**config.mk**
```make
export PLATFORM = ihp-sg13g2
export DESIGN_NAME = ln_vec_serializer_flat
export DESIGN_NICKNAME = d
export VERILOG_FILES = /design/src/rtl/ln_vec_serializer_if.sv /design/src/rtl/ln_vec_serializer.sv /design/src/flat_wrapper.sv
export SDC_FILE = /design/constraint.sdc
export NUM_CORES = 1
export LEC_CHECK = 0
export ABC_AREA = 1
export BUFFER_PORTS_ARGS = -buffer_cell sg13g2_buf_2
export CAP_MARGIN = 5
export CORE_ASPECT_RATIO = 0.75
export CORE_MARGIN = 18
export CORE_UTILIZATION = 56
export CTS_CLUSTER_DIAMETER = 100
export DETAILED_ROUTE_END_ITERATION = 8
export PLACE_DENSITY = 0.93
export RECOVER_POWER = 100
export SETUP_SLACK_MARGIN = 0.4
export SYNTH_ARGS = -nofsm -noshare
export SYNTH_HDL_FRONTEND = slang
export SYNTH_SLANG_ARGS = --single-unit
```
**constraint.sdc**
```tcl
create_clock -name clk -period 5.1 [get_ports clk]
set_clock_uncertainty 0.15 [all_clocks]
set_input_delay 1.02 -clock clk [delete_from_list [all_inputs] [get_ports clk]]
set_output_delay 1.02 -clock clk [all_outputs]
set_load 0.01 [all_outputs]
```
**src/rtl/ln_vec_serializer_if.sv**
```systemverilog
// ln_vec_serializer_if: input vector handshake and output element stream of
// the layernorm output serializer. The optional out_last signal exists only
// when LN_SER_LAST_EN is defined.
interface ln_vec_serializer_if #(
    parameter int N          = 4,
    parameter int DATA_WIDTH = 8
);
    localparam int IDX_WIDTH = $clog2(N);

    logic                    in_valid;
    logic                    in_ready;
    logic [N*DATA_WIDTH-1:0] in_vec;
    logic                    out_valid;
    logic                    out_ready;
    logic [DATA_WIDTH-1:0]   out_data;
    logic [IDX_WIDTH-1:0]    out_idx;
`ifdef LN_SER_LAST_EN
    logic                    out_last;

    // Producer of vectors and consumer of elements (the environment side).
    modport master (
        output in_valid, in_vec, out_ready,
        input  in_ready, out_valid, out_data, out_idx, out_last
    );

    // The serializer itself.
    modport slave (
        input  in_valid, in_vec, out_ready,
        output in_ready, out_valid, out_data, out_idx, out_last
    );
`else
    // Producer of vectors and consumer of elements (the environment side).
    modport master (
        output in_valid, in_vec, out_ready,
        input  in_ready, out_valid, out_data, out_idx
    );

    // The serializer itself.
    modport slave (
        input  in_valid, in_vec, out_ready,
        output in_ready, out_valid, out_data, out_idx
    );
`endif
endinterface

```
**src/rtl/ln_vec_serializer.sv**
```systemverilog
// ln_vec_serializer: captures one parallel N-element vector from layernorm and
// replays it one element per beat, element 0 first. A new vector may be taken
// on the last beat of the current one, giving bubble-free back-to-back output.
// Optional feature macro: LN_SER_LAST_EN adds bus.out_last (last-beat flag).
module ln_vec_serializer #(
    parameter int N          = 4,
    parameter int DATA_WIDTH = 8,
    parameter int CNT_WIDTH  = 16
) (
    input  logic                 clk,
    input  logic                 rst,
    ln_vec_serializer_if.slave   bus,
    output logic                 vec_done_o,
    output logic [CNT_WIDTH-1:0] vec_count_o
);
    localparam int IDX_WIDTH = $clog2(N);
    localparam logic [IDX_WIDTH-1:0] LAST_IDX = IDX_WIDTH'(N - 1);

    typedef enum logic {
        IDLE,
        SEND
    } state_t;

    state_t                state_q;
    logic [DATA_WIDTH-1:0] buf_q [N];
    logic [IDX_WIDTH-1:0]  idx_q;
    logic [IDX_WIDTH-1:0]  idx_d;
    logic                  out_valid_q;
    logic [DATA_WIDTH-1:0] out_data_q;
    logic                  vec_done_q;
    logic [CNT_WIDTH-1:0]  vec_count_q;
    logic                  out_last_q;

    logic                  in_ready;
    logic                  in_hs;
    logic                  out_hs;
    logic                  last_beat;

    // Handshake decode; in_ready opens on the last beat so the next vector
    // can follow without a bubble (combinational path from out_ready).
    // NOTE: every signal gets a value on every path here, so no latch is inferred.
    always_comb begin
        last_beat = (state_q == SEND) && (idx_q == LAST_IDX);
        in_ready  = !rst && ((state_q == IDLE) || (last_beat && bus.out_ready));
        in_hs     = bus.in_valid && in_ready;
        out_hs    = out_valid_q && bus.out_ready;
        idx_d     = idx_q + IDX_WIDTH'(1);
    end

    // Serializer FSM with registered outputs and the holding buffer.
    // NOTE: the holding buffer is only N registers and is cleared on reset so
    // that nothing from a discarded vector can ever reappear on out_data.
    always_ff @(posedge clk or posedge rst) begin
        if (rst) begin
            state_q     <= IDLE;
            idx_q       <= '0;
            out_valid_q <= 1'b0;
            out_data_q  <= '0;
            out_last_q  <= 1'b0;
            vec_done_q  <= 1'b0;
            vec_count_q <= '0;
            for (int i = 0; i < N; i++) begin
                buf_q[i] <= '0;
            end
        end else begin
            vec_done_q <= 1'b0;
            case (state_q)
                IDLE: begin
                    if (in_hs) begin
                        for (int i = 0; i < N; i++) begin
                            buf_q[i] <= bus.in_vec[i*DATA_WIDTH +: DATA_WIDTH];
                        end
                        idx_q       <= '0;
                        out_valid_q <= 1'b1;
                        out_data_q  <= bus.in_vec[0 +: DATA_WIDTH];
                        out_last_q  <= 1'b0;
                        state_q     <= SEND;
                    end
                end
                SEND: begin
                    if (out_hs) begin
                        if (idx_q == LAST_IDX) begin
                            vec_done_q  <= 1'b1;
                            vec_count_q <= vec_count_q + CNT_WIDTH'(1);
                            idx_q       <= '0;
                            out_last_q  <= 1'b0;
                            if (in_hs) begin
                                // Back-to-back: next vector starts immediately.
                                for (int i = 0; i < N; i++) begin
                                    buf_q[i] <= bus.in_vec[i*DATA_WIDTH +: DATA_WIDTH];
                                end
                                out_data_q <= bus.in_vec[0 +: DATA_WIDTH];
                            end else begin
                                out_valid_q <= 1'b0;
                                out_data_q  <= '0;
                                state_q     <= IDLE;
                            end
                        end else begin
                            idx_q      <= idx_d;
                            out_data_q <= buf_q[idx_d];
                            out_last_q <= (idx_d == LAST_IDX);
                        end
                    end
                end
                default: state_q <= IDLE;
            endcase
        end
    end

    assign bus.in_ready  = in_ready;
    assign bus.out_valid = out_valid_q;
    assign bus.out_data  = out_data_q;
    assign bus.out_idx   = idx_q;
    assign vec_done_o    = vec_done_q;
    assign vec_count_o   = vec_count_q;

`ifdef LN_SER_LAST_EN
    assign bus.out_last  = out_last_q;
`else
    // Without the last-beat port the flag register is unused and optimised away.
    logic unused_last;
    assign unused_last = out_last_q;
`endif
endmodule

```
**src/flat_wrapper.sv**
```systemverilog
// flat-port wrapper written by rule: the top's interface ports become plain ports
module ln_vec_serializer_flat 
#(
    parameter int N          = 4,
    parameter int DATA_WIDTH = 8,
    parameter int CNT_WIDTH  = 16
)
  (clk, rst, vec_done_o, vec_count_o, bus_in_valid, bus_in_vec, bus_out_ready, bus_in_ready, bus_out_valid, bus_out_data, bus_out_idx);
  ln_vec_serializer_if #(.N(N), .DATA_WIDTH(DATA_WIDTH)) bus_i ();
  input  logic clk;
  input  logic rst;
  output logic vec_done_o;
  output logic [CNT_WIDTH-1:0] vec_count_o;
  input wire logic [$bits(bus_i.in_valid)-1:0] bus_in_valid;
  input wire logic [$bits(bus_i.in_vec)-1:0] bus_in_vec;
  input wire logic [$bits(bus_i.out_ready)-1:0] bus_out_ready;
  output wire logic [$bits(bus_i.in_ready)-1:0] bus_in_ready;
  output wire logic [$bits(bus_i.out_valid)-1:0] bus_out_valid;
  output wire logic [$bits(bus_i.out_data)-1:0] bus_out_data;
  output wire logic [$bits(bus_i.out_idx)-1:0] bus_out_idx;
  assign bus_i.in_valid = bus_in_valid;
  assign bus_i.in_vec = bus_in_vec;
  assign bus_i.out_ready = bus_out_ready;
  assign bus_in_ready = bus_i.in_ready;
  assign bus_out_valid = bus_i.out_valid;
  assign bus_out_data = bus_i.out_data;
  assign bus_out_idx = bus_i.out_idx;
  ln_vec_serializer #(.N(N), .DATA_WIDTH(DATA_WIDTH), .CNT_WIDTH(CNT_WIDTH)) u_core (.clk(clk), .rst(rst), .bus(bus_i), .vec_done_o(vec_done_o), .vec_count_o(vec_count_o));
endmodule
```
==> results by group, run 1 <==
Synth
  • Yosys top cell area share: 59.9%
  • Synth area leader: dfrbpq_1
  • Mapped Area: 4410 um^2
  • Ys Warns: 1
  • Syn nets: 261
  • Syn_area_per_cell: 19.6 um^2
  • Sequential share of the synthesized area: 59.9%
  • Unique cell type count in the Yosys netlist: 20
  • Syn Inst Count: 225
  • Seq cells post-synth: 54
  • Synth top area cells: dfrbpq_1, mux2_1, nand2_1, nand3_1, nor2_1

STA
  • Worst-margin pin slew: 0.390 ns
  • Final Hold Fails: 0
  • Fin. max-slew vios: 0
  • Fin crit share: 52.2%
  • Final setup violation count: 0
  • Fmax: 375 MHz
  • Final worst path period need: 2.66 ns
  • Slew HR: 84.5%
  • RSZ-0062 raised after global routing: no
  • Max-fanout violation count: 0
  • Final worst slack: 2.44 ns
  • Setup_tns: 0 ns

Detailed routing
  • DR pass1 iterations: 4
  • Final antenna-violating net count: 0
  • Metal3 routed WL: 3530 um
  • DRT Wirelength: 8090 um
  • Via density: 6.02
  • Average routed wire per standard cell: 26.1 um
  • Via count: 1866
  • Drt first-iter violations: 144
  • Metal4 WL post-DR: 259 um
  • Metal2 WL: 4290 um
  • DRC viols: 0

Power and ir drop
  • P_int: 643 uW
  • Sequential cell fraction of total power: 76.7%
  • Worst vdd ir: 0.00174 V
  • Gate power share: 2.8%
  • PD cells: 146 nW/um^2
  • Clock Power Share: 20.5%
  • NetSw: 97.9 uW
  • P_leak: 0.195 uW
  • Sw Ratio: 13.2%

Setup path
  • CP max stage cell: inv_1
  • Worst-path cell chain: buf_2 -> inv_1 -> o21ai_1 -> nor2_1 -> buf_1
  • Worst setup SP type: primary input
  • Setup crit end kind: output port
  • Worst Path Arrival: 1.49 ns
  • Critical path class: in2out
  • Max FO, Critical Path: 8
  • Critical Path RT: 3.93 ns
  • CP max stage delay: 0.13 ns

Placement
  • GPL Wtd Cong: 0.485
  • HPWL after DPL: 6450 um
  • Pre-CTS setup slack: 2.44 ns
  • Placed cell count: 299
  • PortBufs: 64
  • Cell area after placement: 5010 um^2

Layout
  • Ratio of cells with drive above 1 in the final layout: 15.5%
  • Area delta synth->final: 14.7%
  • Post-route cell area: 5060 um^2
  • Antenna Diode Count: 0
  • Non-Filler Instances: 310
  • Nets: 346
  • Fillcell total: 376

Die
  • Initial Utilization: 57.1%
  • Cell row count: 20
  • Die Width: 139 um
  • Core area: 7730 um^2
  • Num ports: 65
  • Tap Cells: 0
  • Die Footprint: 15600 um^2
  • Chip height: 113 um

Clocking
  • Setup Fix Bufs, Post-CTS: 0
  • Worst-Skew Late Latency: 0.23 ns
  • CTS Hold Bufs: 0
  • Total CTS buffers: 9
  • CTS resizes: 0
  • CTS Sinks: 54
  • Max clock buf depth: 2
  • H-Tree Depth: 3
  • Clock Pin Slew Worst Setup and Hold Paths: 0.05 ns
  • Root buffer cell: buf_4
  • CTS tree: done

Global route
  • Gr ovfl total: 0
  • Initial antenna violation count: 0
  • Vias in the first global route: 2013
  • First-pass GRT wire length: 12700 um
  • GR Util All Layers: 7.45%
  • Largest net degree at the start of global routing: 9

Min path
  • Hold WC Path Type: reg2reg

Run status
  • Outcome: finished, final reports clean

Run
  • Max Cap Violations: 0
-- worst max-delay path, delay by kind of cell --
| kind | cells | cell delay (ns) |
|---|---|---|
| AO/OA/AOI/OAI | 1 | 0.08 |
| buffers and inverters | 3 | 0.31 |
| AND/OR/NAND/NOR | 1 | 0.09 |
-- state kept, by name, indices dropped and copies added, names as in the netlist --
register,flops
u_core.buf_q,25
u_core.vec_count_o,16
u_core.bus.out_data,8
u_core.bus.out_idx,2
u_core.bus.out_valid,1
u_core.state_q,1
u_core.vec_done_o,1
-- final cells by class --
| class | count | area (um^2) | share of cell area (%) |
|---|---|---|---|
| flip-flops and latches | 54 | 2650 | 52.2 |
| multi-input cells | 146 | 1530 | 30.3 |
| repair buffers | 78 | 628 | 12.4 |
| clock buffers | 9 | 131 | 2.58 |
| inverters | 21 | 116 | 2.29 |
| clock inverters | 2 | 10.9 | 0.215 |
-- routing by layer --
layer | GRT usage, % | vias up | part of all wire, %
Metal1 | - | 966 | -
Metal2 | 19.5 | 843 | 53
Metal3 | 11.5 | 54 | 44
Metal4 | 0 | 3 | 3.2
Metal5 | 0 | - | 0.099
-- placed cells by master, fill, tap and decap left out --
master,netlist,final
buf_1,0,44
inv_1,19,22
xnor2_1,7,7
nor3_1,3,5
buf_4,1,9
nand2_2,4,2
nor2_1,17,20
inv_2,2,1
nand4_1,2,2
nand2_1,32,34
nor2b_1,2,2
o21ai_1,5,5
buf_2,0,34
a21oi_1,13,13
dfrbpq_1,54,54
xor2_1,4,4
mux2_1,24,24
nor2_2,5,2
nand3_1,16,16
a22oi_1,10,10
-- final timing paths --
kind	startpoint	end	slack [ns]	depth (start not counted)
setup / recovery	rst	bus_in_ready	2.44	5
hold / removal	u_core.vec_count_o[7]	u_core.vec_count_o[7]	0.15	1
setup reg to reg	u_core.bus.out_idx[0]	u_core.buf_q[2]	3.28	10
hold reg to reg	u_core.vec_count_o[7]	u_core.vec_count_o[7]	0.15	1
max in group asynchronous	rst	u_core.buf_q[16]	3.29	4
min in group asynchronous	rst	u_core.buf_q[15]	0.97	2
-- per-stage QoR --
| stage | total power [uW] | utilization [%] | hold slack, ns |
|---|---|---|---|
| floorplan | 585 | - | 0.118 |
| global placement | 597 | 64.8 | 0.131 |
| detailed placement | 598 | 64.8 | 0.140 |
| CTS | 745 | 66.7 | 0.154 |
| global route | 760 | 65.5 | 0.163 |
| finish | 742 | 65.5 | 0.149 |
-- synth_stat cells --
| master | instances |
|---|---|
| dfrbpq_1 | 54 |
| nand2_1 | 32 |
| mux2_1 | 24 |
| inv_1 | 19 |
| nor2_1 | 17 |
| nand3_1 | 16 |
| a21oi_1 | 13 |
| a22oi_1 | 10 |
| xnor2_1 | 7 |
| nor2_2 | 5 |
| o21ai_1 | 5 |
| nand2_2 | 4 |
| xor2_1 | 4 |
| buf_8 | 3 |
| nor3_1 | 3 |
| inv_2 | 2 |
| nand4_1 | 2 |
| nor2b_1 | 2 |
| nor3_2 | 2 |
| buf_4 | 1 |
-- power groups by stage --
stage               combinational, uW  sequential [uW]  clock, uW
floorplan                        8.12              576          0
global placement                 20.3              576          0
detailed placement               21.1              577          0
CTS                              21.1              569        155
global route                     22.5              568        170
finish                           20.7              569        152
-- kinds of logic (layout without fill, tap and decap cells) --
| logic type | count (synthesis) | after routing | synth area share, % |
|---|---|---|---|
| and+or+nand+nor | 83 | 83 | 15.8 |
| DFF | 54 | 54 | 59.9 |
| AOI/OAI and AO/OA | 28 | 28 | 6.16 |
| buffers and inverters | 25 | 110 | 4.60 |
| muxes | 24 | 24 | 9.87 |
| xor gates and xnor gates | 11 | 11 | 3.62 |
(Power assumes the default switching activity.)
==> run 2: changes to the inputs <==
--- a/config.mk
+++ b/config.mk
@@ -10,10 +10,10 @@
 export CAP_MARGIN = 5
 export CORE_ASPECT_RATIO = 0.75
 export CORE_MARGIN = 18
-export CORE_UTILIZATION = 56
+export CORE_UTILIZATION = 47
 export CTS_CLUSTER_DIAMETER = 100
 export DETAILED_ROUTE_END_ITERATION = 8
-export PLACE_DENSITY = 0.93
+export PLACE_DENSITY = 0.83
 export RECOVER_POWER = 100
 export SETUP_SLACK_MARGIN = 0.4
 export SYNTH_ARGS = -nofsm -noshare
==> constraint.sdc (replaced) <==
create_clock -name clk -period 2.18 [get_ports clk]
set_clock_uncertainty 0.15 [all_clocks]
set_input_delay 0.436 -clock clk [delete_from_list [all_inputs] [get_ports clk]]
set_output_delay 0.436 -clock clk [all_outputs]
set_load 0.01 [all_outputs]
==> results by group, run 2 (synthesis results as in run 1) <==
Setup path
  • Critical path class: reg2reg
  • Worst Path Arrival: 1.61 ns (+0.12 ns)
  • Worst setup SP type: register
  • Critical Path RT: 2.15 ns (-1.78 ns)
  • Setup crit end kind: register
  • Max FO, Critical Path: 8 (unchanged)

Detailed routing
  • Metal4 WL post-DR: 123 um (-53%)
  • Final antenna-violating net count: 0 (unchanged)
  • Via density: 5.71 (-5.1%)
  • DR pass1 iterations: 4 (unchanged)
  • Via count: 1783 (-4.4%)
  • Metal2 WL: 4230 um (-1.5%)
  • Drt first-iter violations: 85 (-41%)
  • DRC viols: 0 (unchanged)
  • Metal3 routed WL: 3640 um (+3.3%)
  • Average routed wire per standard cell: 25.6 um (-1.8%)
  • DRT Wirelength: 7990 um (-1.2%)

Placement
  • HPWL after DPL: 6520 um (+1.1%)
  • PortBufs: 64 (unchanged)
  • GPL Wtd Cong: 0.493 (+1.6%)
  • Placed cell count: 301 (+0.67%)

STA
  • RSZ-0062 raised after global routing: no
  • Fmax: 609 MHz
  • Worst-margin pin slew: 0.380 ns (-0.0103 ns)
  • Final Hold Fails: 0 (unchanged)
  • Setup_tns: 0 ns (unchanged)
  • Slew HR: 84.9% (+0.41 points)
  • Fin. max-slew vios: 0 (unchanged)
  • WHS: 0.144 ns (-0.00525 ns)
  • Max-fanout violation count: 0 (unchanged)
  • Final setup violation count: 0 (unchanged)
  • Final worst path period need: 1.64 ns
  • Fin crit share: 75.3%

Die
  • Core area: 8840 um^2 (+14%)
  • Die Footprint: 17700 um^2 (+13%)
  • Initial Utilization: 49.9% (-7.2 points)
  • Cell row count: 21 (+5.0%)
  • Num ports: 65 (unchanged)
  • Tap Cells: 0 (unchanged)
  • Die Width: 148 um (+6.8%)
  • Chip height: 120 um (+6.2%)

Clocking
  • Total CTS buffers: 9 (unchanged)
  • Worst-Skew Late Latency: 0.24 ns (about the same)
  • CTS Hold Bufs: 0 (unchanged)
  • Clock Pin Slew Worst Setup and Hold Paths: 0.05 ns (about the same)
  • CTS Sinks: 54 (unchanged)
  • H-Tree Depth: 3 (unchanged)
  • CTS tree: done
  • Setup Fix Bufs, Post-CTS: 0 (unchanged)
  • CTS resizes: 0 (unchanged)
  • Max clock buf depth: 2 (unchanged)
  • Root buffer cell: buf_4

Layout
  • Nets: 348 (+0.58%)
  • Top reg by flops: u_core.buf_q
  • Most common cell after layout, fill and taps aside: dfrbpq_1
  • Number of flip-flops in the largest register: 25 (unchanged)
  • Non-Filler Instances: 312 (+0.65%)
  • Most frequent cells in the layout: dfrbpq_1, buf_1, nand2_1, buf_2, mux2_1
  • Ratio of cells with drive above 1 in the final layout: 14.4% (-1.1 points)
  • Antenna Diode Count: 0 (unchanged)
  • Area delta synth->final: 14.8% (about the same)

Global route
  • Initial antenna violation count: 0 (unchanged)
  • First-pass GRT wire length: 12300 um (-2.7%)
  • Gr ovfl total: 0 (unchanged)
  • Vias in the first global route: 1886 (-6.3%)
  • Largest net degree at the start of global routing: 9 (unchanged)
  • GR Util All Layers: 6.41% (-1.0 points)

Run status
  • Outcome: finished, final reports clean

Min path
  • Hold WC Path Type: reg2reg

Power and ir drop
  • NetSw: 230 uW (+130%)
  • PD cells: 342 nW/um^2 (+130%)
  • P_int: 1510 uW (+130%)
  • Sequential cell fraction of total power: 76.6% (about the same)
  • Gate power share: 2.8% (about the same)
  • Sw Ratio: 13.2% (+0.044 points)
  • Clock Power Share: 20.6% (about the same)
  • P_leak: 0.256 uW (+32%)
  • Worst vdd ir: 0.00518 V (+200%)

Run
  • Max Cap Violations: 0 (unchanged)
[run 2: final timing paths]
check / cells after the start / end / slack, ns / from
max in group asynchronous: 5 / u_core.vec_count_o[0] / 0.82 / rst
worst max-delay path: 9 / u_core.buf_q[8] / 0.54 / u_core.bus.out_idx[0]
worst min-delay path: 1 / u_core.vec_count_o[2] / 0.14 / u_core.vec_count_o[2]
min in group asynchronous: 2 / u_core.vec_count_o[13] / 0.32 / rst
worst max register to register: 9 / u_core.buf_q[8] / 0.54 / u_core.bus.out_idx[0]
worst min register to register: 1 / u_core.vec_count_o[2] / 0.14 / u_core.vec_count_o[2]
[run 2: final cells by class]
type	count	area, um^2
inverters	21	114
fillers	493	3770
flip-flops and latches	54	2650
clock inverters	2	10.9
multi-input cells	146	1520
repair buffers	80	644
clock buffers	9	131
[run 2: stage by stage]
| step | utilization [%] | power [uW] | instance area [um^2] | worst slack, ns |
|---|---|---|---|---|
| after global routing | 57.3 | 1780 | 5070 | 0.333 |
| after global placement | 56.9 | 1400 | 5030 | 0.537 |
| final | 57.3 | 1740 | 5070 | 0.538 |
| after detailed placement | 56.9 | 1400 | 5030 | 0.498 |
| after CTS | 58.5 | 1740 | 5170 | 0.646 |
| after floorplan | - | 1370 | 4420 | 0.589 |
[run 2: worst max-delay path: stages (launching register included)]
cell	delay (ns)
dfrbpq_1	0.24
nand2_1	0.12
inv_1	0.09
nor2_1	0.06
nor2_1	0.09
nand2_1	0.07
inv_1	0.08
nand2_1	0.20
buf_1	0.24
mux2_1	0.20
[run 2: power by group through the flow]
stage / combinational, uW / sequential [uW] / clock [uW]
6_report: 48.5 / 1330 / 357
5_1_grt: 53.5 / 1330 / 401
4_1_cts: 50.1 / 1330 / 363
3_5_place_dp: 50.0 / 1350 / 0
3_3_place_gp: 49.0 / 1350 / 0
2_1_floorplan: 19.1 / 1350 / 0
[run 2: per-layer routing]
layer	share of wire (%)	global-route usage [%]	vias to the layer above
Metal5	0	0	-
Metal4	1.5	0	0
Metal3	46	10.5	21
Metal2	53	15.8	790
Metal1	-	-	972
==> run 3: changes to the inputs <==
==> constraint.sdc (replaced) <==
create_clock -name clk -period 1.51 [get_ports clk]
set_clock_uncertainty 0.15 [all_clocks]
set_input_delay 0.302 -clock clk [delete_from_list [all_inputs] [get_ports clk]]
set_output_delay 0.302 -clock clk [all_outputs]
set_load 0.01 [all_outputs]
==> results by group, run 3 (synthesis results as in run 1) <==
Die
  • Tap Cells: 0 (unchanged)
  • Chip height: 120 um (unchanged)
  • Initial Utilization: 49.9% (unchanged)
  • Num ports: 65 (unchanged)
  • Cell row count: 21 (unchanged)
  • Die Width: 148 um (unchanged)
  • Die Footprint: 17700 um^2 (unchanged)
  • Core area: 8840 um^2 (unchanged)

Run
  • Max Cap Violations: 0 (unchanged)

Setup path
  • Total stage count of the critical path: 8 (-1)
  • FF-to-FF Start: u_core.state_q
  • Worst setup SP type: register
  • Critical Path RT: 1.47 ns (-0.68 ns)
  • CP max stage delay: 0.22 ns (-0.02 ns)
  • Critical path class: reg2reg
  • Worst R2R Setup Slack: 0.09 ns (-0.45 ns)
  • Max FO, Critical Path: 3 (-5)
  • Setup crit end kind: register
  • Top cell by count, worst path: buf_1
  • WP buf/inv: 4 (+1)
  • Worst Path Arrival: 1.38 ns (-0.23 ns)
  • CP top delay family: simple AND/OR/NAND/NOR gates
  • Reg2reg end: u_core.vec_count_o[6]
  • Worst-path cell chain: buf_1 -> nand3_1 -> buf_2 -> nor2_1 -> inv_4 -> nor3_2 -> buf_1 -> xor2_1
  • CP max stage cell: dfrbpq_2
  • R2R depth: 8 (-1)

Clocking
  • Worst-Skew Late Latency: 0.25 ns (about the same)
  • CTS Hold Bufs: 0 (unchanged)
  • CTS tree: done
  • Root buffer cell: buf_4
  • CTS Sinks: 54 (unchanged)
  • Clock Pin Slew Worst Setup and Hold Paths: 0.06 ns (about the same)
  • H-Tree Depth: 3 (unchanged)
  • Max clock buf depth: 2 (unchanged)
  • Total CTS buffers: 9 (unchanged)

STA
  • Fmax: 702 MHz (+15%)
  • Final setup violation count: 0 (unchanged)
  • Max-fanout violation count: 0 (unchanged)
  • RSZ-0062 raised after global routing: yes
  • WHS: 0.103 ns (-0.0409 ns)
  • Fin. max-slew vios: 0 (unchanged)
  • Final Hold Fails: 0 (unchanged)
  • Slew HR: 89.4% (+4.5 points)
  • Worst-margin pin slew: 0.266 ns (-0.113 ns)
  • Final worst slack: 0.0857 ns (-0.452 ns)
  • Fin crit share: 94.3% (+19 points)
  • Setup_tns: 0 ns (unchanged)
  • Final worst path period need: 1.42 ns (-0.218 ns)

Placement
  • HPWL after DPL: 6600 um (+1.1%)
  • Pre-CTS setup slack: 0.0451 ns (-0.453 ns)
  • PortBufs: 64 (unchanged)
  • GPL Wtd Cong: 0.487 (-1.4%)
  • Cell area after placement: 5180 um^2 (+3.0%)

Detailed routing
  • Final antenna-violating net count: 0 (unchanged)
  • DRC viols: 0 (unchanged)
  • Average routed wire per standard cell: 31.2 um (+22%)
  • DRT Wirelength: 11700 um (+47%)
  • Drt first-iter violations: 137 (+61%)
  • DR pass1 iterations: 4 (unchanged)
  • Via density: 6.19 (+8.3%)
  • Via count: 2321 (+30%)

Power and ir drop
  • Total power: 2590 uW (+49%)
  • Gate power share: 3.3% (+0.5 points)
  • Clock Power Share: 22.5% (+1.9 points)
  • Worst vdd ir: 0.00503 V (-3.0%)
  • Sw Ratio: 14.4% (+1.1 points)
  • P_leak: 0.221 uW (-14%)
  • Sequential cell fraction of total power: 74.2% (-2.4 points)
  • PD cells: 420 nW/um^2 (+23%)
  • P_int: 2210 uW (+47%)
  • NetSw: 372 uW (+62%)

Layout
  • Fillcell total: 385 (-22%)
  • Most common cell after layout, fill and taps aside: buf_1
  • Ratio of cells with drive above 1 in the final layout: 33.6% (+19 points)
  • Most frequent cells in the layout: buf_1, dfrbpq_1, buf_2
  • Nets: 406 (+17%)
  • Number of flip-flops in the largest register: 25 (unchanged)
  • Top reg by flops: u_core.buf_q
  • Area delta synth->final: 39.7%
  • Post-route cell area: 6170 um^2 (+22%)
  • Antenna Diode Count: 0 (unchanged)

Min path
  • Hold EP: u_core.buf_q[18]
  • Hold path startpoint: bus_in_vec[10]
  • Hold WC Path Type: in2reg
  • Worst Hold Depth: 2 (+1)

Run status
  • Outcome: finished, final reports clean

Global route
  • Initial antenna violation count: 0 (unchanged)
  • Vias in the first global route: 2189 (+16%)
  • GR Util All Layers: 7.80% (+1.4 points)
  • Largest net degree at the start of global routing: 9 (unchanged)
  • Gr ovfl total: 0 (unchanged)
  • First-pass GRT wire length: 14900 um (+21%)
[run 3: cell types whose count changed in the layout (fill, tap and decap cells not counted), sizes merged]
cell  change
buf      +63
[run 3: power by group through the flow]
stage	Clock (uW)	Combinational [uW]	Sequential [uW]
floorplan	0	29.9	1950
global placement	0	74.5	1950
detailed placement	0	75.8	1950
CTS	574	79.7	1920
global route	643	92.0	1920
finish	582	84.7	1920
[run 3: layout make-up]
cell class	instances	area (um^2)	share of cell area, %
inverter	21	171	2.77
clock inverter	2	10.9	0.177
sequential	54	2650	43.0
clock buffer	14	167	2.71
multi-input combinational	146	1680	27.2
timing repair buffer	138	1490	24.1
[run 3: timing repair]
item / CTS / global route
pin swaps: 14 / 18
setup buffers: 41 / 15
endpoints found under the setup margin: 47 / 56
gates resized for setup: 35 / 32
cloned: 0 / 0
[run 3: per-stage QoR]
stage                     cells  utilization [%]
after floorplan             225                -
after global placement      303             58.6
after detailed placement    303             58.6
after CTS                   360             66.5
after global routing        375             69.7
final                       375             69.7
[run 3: how the worst max path moves through the flow]
stage / startpoint / slack [ns] / end
after floorplan: u_core.vec_count_o[0] / 0.23 / u_core.vec_count_o[15]
after global placement: bus_out_ready / 0.09 / u_core.vec_count_o[14]
after detailed placement: rst / 0.05 / u_core.buf_q[3]
after CTS: u_core.vec_count_o[0] / 0.22 / u_core.vec_count_o[15]
after global routing: u_core.state_q / 0.01 / u_core.vec_count_o[6]
final: u_core.state_q / 0.09 / u_core.vec_count_o[6]
[run 3: routing by layer]
layer   wire length, um  GRT usage [%]  share of wire [%]  vias to the layer above
Metal5                0              0                  0                        -
Metal4             1290          0.506                 11                        0
Metal3             4690           12.0                 40                      152
Metal2             5730           19.7                 49                     1073
Metal1                -              -                  -                     1096
